===== config.mk =====
export PLATFORM = ihp-sg13g2
export DESIGN_NAME = boa_uart_tx_arbiter
export DESIGN_NICKNAME = d
export VERILOG_FILES = /design/src/rtl/boa_uart_tx_arbiter.sv
export SDC_FILE = /design/constraint.sdc
export NUM_CORES = 1
export LEC_CHECK = 0
export ABC_AREA = 0
export BUFFER_PORTS_ARGS = -buffer_cell sg13g2_buf_2
export CORE_MARGIN = 20
export CORE_UTILIZATION = 35
export DETAILED_ROUTE_END_ITERATION = 16
export PLACE_DENSITY = 0.58
export SETUP_SLACK_MARGIN = 0.1
export SYNTH_ARGS = -nofsm -noshare
export SYNTH_HDL_FRONTEND = slang
export SYNTH_SLANG_ARGS = --single-unit

===== constraint.sdc =====
create_clock -name clk -period 4.1 [get_ports clk]
set_input_delay 0 -clock clk [delete_from_list [all_inputs] [get_ports clk]]
set_output_delay 0 -clock clk [all_outputs]
set_load 0.005 [all_outputs]

===== src/rtl/boa_uart_tx_arbiter.sv =====
// Round-robin, line-locking arbiter sharing one UART TX data-register write port among NREQ byte streams.
// Optional idle timeout inside a lock: define BOA_UART_ARB_TIMEOUT_EN.
module boa_uart_tx_arbiter #(
  parameter int NREQ         = 4,
  parameter int MAX_BURST    = 64,
  parameter int IDLE_TIMEOUT = 16
) (
  input  logic              clk,
  input  logic              rst,
  input  logic [NREQ-1:0]   req_valid,
  input  logic [8*NREQ-1:0] req_data,
  output logic [NREQ-1:0]   req_ready,
  output logic              uart_we,
  output logic [7:0]        uart_wdata,
  input  logic              uart_ready,
  output logic [NREQ-1:0]   grant,
  output logic              locked
);

  localparam int PW = (NREQ > 1) ? $clog2(NREQ) : 1;
  localparam logic [7:0] NEWLINE    = 8'h0A;
  localparam logic [7:0] BURST_LAST = 8'(MAX_BURST - 1);

  if (NREQ < 1 || NREQ > 16 || MAX_BURST < 1 || MAX_BURST > 255 ||
      IDLE_TIMEOUT < 1 || IDLE_TIMEOUT > 255) begin : g_param_check
    $error("boa_uart_tx_arbiter: parameter out of range");
  end

  typedef enum logic {ST_IDLE, ST_LOCKED} state_t;

  state_t          state_reg, state_next;
  logic [PW-1:0]   owner_reg, owner_next;
  logic [PW-1:0]   rr_ptr_reg, rr_ptr_next;
  logic [NREQ-1:0] grant_reg, grant_next;
  logic [7:0]      burst_cnt_reg, burst_cnt_next;
  logic            out_valid_reg, out_valid_next;
  logic [7:0]      out_data_reg, out_data_next;
`ifdef BOA_UART_ARB_TIMEOUT_EN
  logic [7:0]      idle_cnt_reg, idle_cnt_next;
`endif

  logic [7:0]      req_byte [NREQ];
  logic            owner_valid;
  logic [7:0]      owner_byte;
  logic            out_free;
  logic            rel_now;
  logic            pick_found;
  logic [PW-1:0]   pick_idx;
  logic [PW:0]     scan_sum;

  // Output register can take a new byte when empty or emptying this cycle.
  assign out_free = !out_valid_reg || uart_ready;

  for (genvar gi = 0; gi < NREQ; gi++) begin : g_req
    assign req_byte[gi]  = req_data[8*gi +: 8];
    assign req_ready[gi] = grant_reg[gi] && out_free;
  end

  assign owner_valid = req_valid[owner_reg];
  assign owner_byte  = req_byte[owner_reg];

  // First valid requester at or after rr_ptr, wrapping past NREQ-1.
  always_comb begin
    pick_found = 1'b0;
    pick_idx   = '0;
    scan_sum   = '0;
    for (int k = 0; k < NREQ; k++) begin
      scan_sum = {1'b0, rr_ptr_reg} + (PW+1)'(k);
      if (scan_sum >= (PW+1)'(NREQ)) scan_sum = scan_sum - (PW+1)'(NREQ);
      if (!pick_found && req_valid[scan_sum[PW-1:0]]) begin
        pick_found = 1'b1;
        pick_idx   = scan_sum[PW-1:0];
      end
    end
  end

  always_comb begin
    state_next     = state_reg;
    owner_next     = owner_reg;
    rr_ptr_next    = rr_ptr_reg;
    grant_next     = grant_reg;
    burst_cnt_next = burst_cnt_reg;
    out_valid_next = out_valid_reg;
    out_data_next  = out_data_reg;
`ifdef BOA_UART_ARB_TIMEOUT_EN
    idle_cnt_next  = idle_cnt_reg;
`endif
    rel_now        = 1'b0;

    if (out_valid_reg && uart_ready) out_valid_next = 1'b0;

    case (state_reg)
      ST_IDLE: begin
        if (pick_found) begin
          state_next     = ST_LOCKED;
          owner_next     = pick_idx;
          grant_next     = NREQ'(1) << pick_idx;
          burst_cnt_next = 8'd0;
`ifdef BOA_UART_ARB_TIMEOUT_EN
          idle_cnt_next  = 8'd0;
`endif
        end
      end
      ST_LOCKED: begin
        if (owner_valid && out_free) begin
          out_valid_next = 1'b1;
          out_data_next  = owner_byte;
          burst_cnt_next = burst_cnt_reg + 8'd1;
`ifdef BOA_UART_ARB_TIMEOUT_EN
          idle_cnt_next  = 8'd0;
`endif
          // The releasing byte itself is still sent.
          rel_now = (owner_byte == NEWLINE) || (burst_cnt_reg == BURST_LAST);
        end else if (!owner_valid) begin
`ifdef BOA_UART_ARB_TIMEOUT_EN
          idle_cnt_next = idle_cnt_reg + 8'd1;
          rel_now       = (idle_cnt_next == 8'(IDLE_TIMEOUT));
`else
          rel_now = 1'b1;
`endif
        end
        if (rel_now) begin
          state_next  = ST_IDLE;
          grant_next  = '0;
          rr_ptr_next = (owner_reg == PW'(NREQ - 1)) ? '0 : owner_reg + PW'(1);
        end
      end
      default: begin
        state_next = ST_IDLE;
        grant_next = '0;
      end
    endcase
  end

  always_ff @(posedge clk) begin
    if (rst) begin
      state_reg     <= ST_IDLE;
      owner_reg     <= '0;
      rr_ptr_reg    <= '0;
      grant_reg     <= '0;
      burst_cnt_reg <= 8'd0;
      out_valid_reg <= 1'b0;
      out_data_reg  <= 8'd0;
`ifdef BOA_UART_ARB_TIMEOUT_EN
      idle_cnt_reg  <= 8'd0;
`endif
    end else begin
      state_reg     <= state_next;
      owner_reg     <= owner_next;
      rr_ptr_reg    <= rr_ptr_next;
      grant_reg     <= grant_next;
      burst_cnt_reg <= burst_cnt_next;
      out_valid_reg <= out_valid_next;
      out_data_reg  <= out_data_next;
`ifdef BOA_UART_ARB_TIMEOUT_EN
      idle_cnt_reg  <= idle_cnt_next;
`endif
    end
  end

  assign uart_we    = out_valid_reg;
  assign uart_wdata = out_data_reg;
  assign grant      = grant_reg;
  assign locked     = (state_reg == ST_LOCKED);

endmodule


==> results of run 1 <==
-- kinds of logic (layout without fill, tap and decap cells) --
kind of cell / count (synthesis) / after routing / share of synthesized area, %
flops: 26 / 26 / 44.8
other cells: 1 / 26 / 0.255
compound gates: 27 / 27 / 9.07
mux: 11 / 11 / 13.3
buf+inv: 15 / 79 / 5.36
xor+xnor: 8 / 8 / 4.09
simple gates: 75 / 75 / 23.1
-- what timing repair did --
item                      in CTS  in global routing
gates resized for setup        0                  0
hold endpoints to repair       4                  0
hold buffers                   1                  0
-- tightest hold or removal path, cell delays in order --
cell	delay, ns
buf_2	0.05
nand2b_1	0.15
a21oi_1	0.09
-- cells in the mapped netlist, types with 4 or more instances --
cell | instances | share of area [%]
o21ai_1 | 6 | 1.9
nand3_1 | 8 | 2.6
dfrbpq_1 | 26 | 45
nand3b_1 | 4 | 1.8
and2_1 | 8 | 2.6
xor2_1 | 4 | 2.0
nor2_1 | 14 | 3.6
inv_1 | 8 | 1.5
mux4_1 | 9 | 12
a21oi_1 | 18 | 5.7
xnor2_1 | 4 | 2.0
nand2_1 | 26 | 6.6
-- routing by layer --
metal   GRT usage, %  vias up
Metal5             0        -
Metal4             0        0
Metal2          12.9      548
Metal3          7.26       14
Metal1             -      744
-- power breakdown --
group / internal (W) / switching, W
clock: 0.0000467 / 0.0000564
sequential: 0.000360 / 0.00000812
combinational: 0.0000485 / 0.0000421
total: 0.000455 / 0.000107
-- final cells by class --
type / instances / area [µm²] / area share, %
clock inverter: 2 / 10.9 / 0.305
sequential: 26 / 1270 / 35.7
timing repair buffer: 64 / 575 / 16.1
tie: 26 / 189 / 5.28
clock buffer: 5 / 72.6 / 2.03
multi-input combinational: 121 / 1410 / 39.4
inverter: 8 / 43.5 / 1.22
-- cells in the final DEF (no fill, tap or decap), types with 4 or more instances in the layout --
cell and instances:
xor2_1 4, and2_1 8, dfrbpq_1 26, buf_4 5
buf_1 7, nand3b_1 4, o21ai_1 6, nand2_1 26
xnor2_1 4, tiehi 26, a21oi_1 18, inv_1 10
mux4_1 9, nor2_1 14, nand3_1 8, buf_2 56
-- metrics by stage --
stage               hold slack [ns]  power [W]  util, %
floorplan                     0.162   0.000434        -
global placement              0.173   0.000464     44.5
detailed placement            0.174   0.000464     44.5
finish                        0.138   0.000562     45.8
global route                  0.170   0.000586     45.8
CTS                           0.146   0.000568     45.8
-- final timing paths --
path / from / endpoint / slack [ns] / depth (start not counted)
max reg2reg: owner_reg[0] / rr_ptr_reg[0] / 2.30 / 7
max: owner_reg[0] / rr_ptr_reg[0] / 2.30 / 7
min: uart_ready / uart_we / 0.14 / 3
min reg2reg: uart_wdata[2] / uart_wdata[2] / 0.30 / 2
==> summary.txt, run 1 <==
Logic synthesis
  – Yosys warnings: 1
  – Seq cells post-synth: 26
  – Synth Flop Type: dfrbpq_1
  – Sequential area share after synthesis: around 45%
  – Unique cell type count in the Yosys netlist: 30
  – Cells after Synth: 163
  – Syn Std Cell Area: 0.00284 mm²
  – Syn Area/Cell: 17.4 µm²

Timing
  – Final Critical Period: roughly 1.8 ns
  – Max-fanout violation count: 0
  – Final Skew: 0.00540 ns
  – Period utilisation layout: 44.0%
  – Hold Fails Final Rpt: 0
  – Final worst setup slack: around 2.3 ns
  – RSZ-0062 raised after global routing: no
  – Slew Limit Fails: 0
  – Final setup TNS: 0 ns
  – Peak Freq: 0.555 GHz
  – Setup-failing EPs final: 0
  – Worst Tran Pin Value: between 0.3 and 0.4 ns
  – Relative slew slack: 88.0%

Place
  – DP Cell Count: 244
  – Buffers on Ports: 56
  – Post-Place Worst Slack: 2.29 ns
  – Final Wtd Congestion: 0.522
  – Dpl cell area: 0.00347 mm²
  – DP HPWL: 4830 µm

Setup path
  – Critical-path top delay cell: mux4_1
  – Critical path launch point type: flop
  – Crit path largest cell delay: 0.32 ns
  – CP top delay family: multiplexers
  – CP Max Fanout: 7
  – Crit Path Category: flop to flop
  – Worst Path Required: 4.18 ns
  – CP bufs+invs: 1
  – Crit path capture type: flop
  – CP cell instances: buf_1 -> mux4_1 -> nor4_2 -> nand4_1 -> a21oi_2 -> mux2_1 -> nor2_1
  – Critical Path AT: ~1.9 ns

Die
  – Tap Count: 0
  – Die outline height: ~130 µm
  – DIE WIDTH: 130 µm
  – Num rows: 23
  – Num ports: 57
  – Area of the core: 0.00780 mm²
  – Die Area: 0.0169 mm²
  – Initial Utilization: 36.4%

Drt
  – Routed wl Metal4: 50 µm
  – DR pass1 iterations: 4
  – Average via count per standard cell: 5.18
  – Residual DRC count: 0
  – DR vias: around 1300
  – Metal3 routed WL: 2370 µm
  – Drt wl/cell: 23.2 µm
  – Metal2 Wirelength: ~3400 µm
  – Drt initial violations: 50
  – Total wire length: 5850 µm
  – Antenna Nets Post-Route: 0
  – Top layer in use: Metal4

Global routing
  – First-pass GRT wire length: 9080 µm
  – Tot GR Track Use: 4.85%
  – Largest net degree at the start of global routing: 9
  – Initial antenna violation count: 0
  – Vias in the first global route: about 1400
  – Grt ovf: 0

Hold path
  – Tightest Hold Check Type: input pin to flop

Clock tree
  – CTS max path bufs: 2
  – H-tree depth: 2
  – CTS tree: done
  – Clock Sinks: 26
  – Clock latency on the worst-skew pair: approximately 0.20 ns
  – Clock transition at path regs: ~0.050 ns
  – Num CTS Buffers: 5
  – Postcts setup bufs: 0
  – CTS root buf: buf_4

Run status
  – Status: complete, no violations

Finish
  – Share of layout cells above drive strength 1: 26.2%
  – Final net count: 291
  – Final Non-Filler Cells: around 250
  – Design Area, Final: ~0.0036 mm²
  – Fillers: 494
  – ANT cells: 0
  – Layout area overhead: 25.7%

Pwr
  – Worst VDD drop: 1.31 mV
  – Leakage power: 276 nW
  – P per Cell Area: approximately 160 mW/mm²

Job
  – Max-cap violations: 0
Note: power is estimated with default switching activity, not from simulation.
==> run 2: changes to the inputs <==
ABC_AREA = 1   (was 0)
PLACE_DENSITY = 0.59   (was 0.58)
clock period = 1.55 ns   (was 4.1 ns; I/O delays follow)
==> run 2 against run 1 <==
Synthesized area rose by 11%. First-iteration DRC count rose by 6.0%. Power rose to 5.0 times the previous value. Global-route usage rose by 0.48 points. Worst setup slack got worse by 2.1 ns. Final area rose by 17%. Largest cell class unchanged.
==> summary.txt, run 2 <==
Clock tree
  – Hold_buf cts: 0 (-1)
  – CTS root buf: buf_4
  – Clock latency on the worst-skew pair: 0.19 ns (about the same)
  – CTS max path bufs: 2 (unchanged)
  – H-tree depth: 2 (unchanged)
  – Clock Sinks: 26 (unchanged)
  – Num CTS Buffers: 5 (unchanged)
  – Clock transition at path regs: 0.05 ns (about the same)
  – CTS tree: done

Logic synthesis
  – Unique cell type count in the Yosys netlist: 21 (-30%)
  – Synth Flop Type: dfrbpq_1
  – Seq cells post-synth: 26 (unchanged)
  – Cell taking the most area after synthesis: dfrbpq_1
  – Syn Area/Cell: 12.2 µm² (-30%)
  – Syn Std Cell Area: 0.00316 mm² (+11%)
  – Top cells by area, synth: dfrbpq_1 40%, nand2_1 17%, nor2_1 6.7%
  – Cells after Synth: 259 (+59%)
  – Top-count cell post-synth: nand2_1
  – Sequential area share after synthesis: 40.3% (-4.6 points)
  – Yosys warnings: 1 (unchanged)
  – Post-synth top area share: 40.3% (-4.6 points)
  – Synth cell count leaders: 74 x nand2_1, 29 x nor2_1, 28 x inv_1

Finish
  – Final net count: 402 (+38%)
  – Most frequent cells in the layout: 64 x nand2_1, 60 x buf_2, 29 x inv_1
  – Leading cell type in the layout, fill and taps excluded: nand2_1
  – Share of layout cells above drive strength 1: 28.9% (+2.7 points)
  – Register area: 0.00128 mm² (+0.43%)
  – Multi-input gate area: 0.00167 mm² (+19%)
  – ANT cells: 0 (unchanged)
  – Fillers: 547 (+11%)
  – Layout area overhead: 32.4%

Pwr
  – P per Cell Area: 673 mW/mm² (+330%)
  – Leakage power: 289 nW (+4.7%)
  – Worst VDD drop: 13.8 mV (+950%)

Drt
  – Total wire length: 6980 µm (+19%)
  – Drt wl/cell: 19.2 µm (-17%)
  – DR vias: 1787 (+37%)
  – Average via count per standard cell: 4.92 (-5.0%)
  – DR pass1 iterations: 4 (unchanged)
  – Residual DRC count: 0 (unchanged)
  – Drt initial violations: 53 (+6.0%)
  – Antenna Nets Post-Route: 0 (unchanged)

Place
  – Post-Place Worst Slack: 0.130 ns (-2.16 ns)
  – DP HPWL: 5790 µm (+20%)
  – Buffers on Ports: 56 (unchanged)
  – Final Wtd Congestion: 0.489 (-6.3%)

Die
  – Num ports: 57 (unchanged)
  – DIE WIDTH: 135 µm (+3.8%)
  – Die Area: 0.0182 mm² (+7.8%)
  – Area of the core: 0.00858 mm² (+9.9%)
  – Num rows: 24 (+4.3%)
  – Tap Count: 0 (unchanged)
  – Initial Utilization: 36.9% (+0.46 points)
  – Die outline height: 135 µm (+3.8%)

Global routing
  – Metal2 Use GR: 15.0% (+2.1 points)
  – Metal3 global-route usage: 7.32% (+0.054 points)
  – First-pass GRT wire length: 10700 µm (+17%)
  – Tot GR Track Use: 5.33% (+0.48 points)
  – Grt ovf: 0 (unchanged)
  – Metal4 usage: 0% (unchanged)
  – Most Crowded Layer GR: Metal2
  – Initial antenna violation count: 0 (unchanged)
  – Vias in the first global route: 1724 (+20%)
  – Largest net degree at the start of global routing: 9 (unchanged)

Timing
  – Final worst setup slack: 0.224 ns (-2.07 ns)
  – Hold Fails Final Rpt: 0 (unchanged)
  – Worst Tran Pin Value: 0.276 ns (-0.0243 ns)
  – Setup-failing EPs final: 0 (unchanged)
  – Relative slew slack: 89.0% (+0.97 points)
  – RSZ-0062 raised after global routing: yes
  – Max-fanout violation count: 0 (unchanged)
  – Period utilisation layout: 85.5% (+42 points)
  – Final setup TNS: 0 ns (unchanged)
  – Peak Freq: 0.754 GHz (+36%)
  – Final Critical Period: 1.33 ns (-0.476 ns)
  – Final Skew: 0.00336 ns (-0.00204 ns)
  – Slew Limit Fails: 0 (unchanged)

Setup path
  – Worst Path Required: 1.62 ns (-2.56 ns)
  – Crit path largest cell delay: 0.22 ns (-0.10 ns)
  – CP Max Fanout: 8 (+1)
  – Crit Path Category: flop to flop
  – CP top delay family: simple AND/OR/NAND/NOR gates
  – Critical-path top delay cell: dfrbpq_2
  – CP cell instances: buf_8 -> buf_8 -> nand2_1 -> nand3_1 -> nand2_2 -> nand2_2 -> nor2_2 -> nand2_1 -> nand2_1 -> nand2_2 -> nand2_1 -> nand2_2 -> buf_1 -> nand3_1 -> nor2b_1
  – Critical path launch point type: flop
  – Crit path capture type: flop
  – CP bufs+invs: 3 (+2)
  – Critical Path AT: 1.40 ns (-0.48 ns)

Run status
  – Status: complete, no violations

Hold path
  – Tightest Hold Check Type: input pin to flop

Job
  – Max-cap violations: 0 (unchanged)
run 2: final timing paths:
check,startpoint,end,slack [ns],cells after the start
worst max-delay path,owner_reg[0],grant[0],0.22,15
worst min-delay path,rst,burst_cnt_reg[0],0.07,4
worst max register to register,owner_reg[0],grant[0],0.22,15
worst min register to register,burst_cnt_reg[0],burst_cnt_reg[0],0.29,1
run 2: cell type report:
cell class                      instances  area share (%)
Clock inverter                          2           0.260
Sequential cell                        26            30.5
Multi-Input combinational cell        192            39.9
Tie cell                               26            4.51
Clock buffer                            5            1.73
Inverter                               31            4.29
Timing Repair Buffer                   81            18.7
run 2: kinds of logic (layout without fill, tap and decap cells):
logic type | count (synthesis) | in the layout | synth area share, %
xor gates and xnor gates | 3 | 3 | 1.38
AOI/OAI and AO/OA | 38 | 38 | 10.9
other | 1 | 26 | 0.229
DFF | 26 | 26 | 40.3
buffers and inverters | 40 | 119 | 9.18
and+or+nand+nor | 151 | 151 | 38.0
run 2: what timing repair did:
| action | CTS | global route |
|---|---|---|
| endpoints found under the hold margin | 0 | 0 |
| endpoints found under the setup margin | 0 | 8 |
| setup buffers | 0 | 8 |
| gates resized for setup | 0 | 35 |
run 2: where the power goes:
| group | internal, W | switching [W] |
|---|---|---|
| logic | 0.000573 | 0.000729 |
| clock network | 0.000123 | 0.000142 |
| registers | 0.00116 | 0.0000905 |
run 2: per-layer routing:
metal | routed length [µm] | part of all wire (%)
Metal5 | 0 | 0
Metal2 | 4240 | 61
Metal4 | 140 | 2.0
Metal3 | 2600 | 37
run 2: worst register-to-register path: stages, from the launching register on:
cell and delay [ns]:
dfrbpq_2 0.22, buf_8 0.10, buf_8 0.08, nand2_1 0.04, nand3_1 0.09, nand2_2 0.06, nand2_2 0.05, nor2_2 0.05
nand2_1 0.05, nand2_1 0.05, nand2_2 0.05, nand2_1 0.05, nand2_2 0.09, buf_1 0.09, nand3_1 0.03, nor2b_1 0.09
run 2: metrics by stage:
step	total power, W	area (µm²)	cells	hold WS (ns)	utilization [%]
CTS	0.00267	3980	355	0.0646	46.3
detailed placement	0.00240	3890	348	0.233	45.4
global route	0.00303	4190	363	0.0707	48.8
floorplan	0.00202	3340	284	0.129	-
finish	0.00282	4190	363	0.0699	48.8
global placement	0.00240	3890	348	0.235	45.4
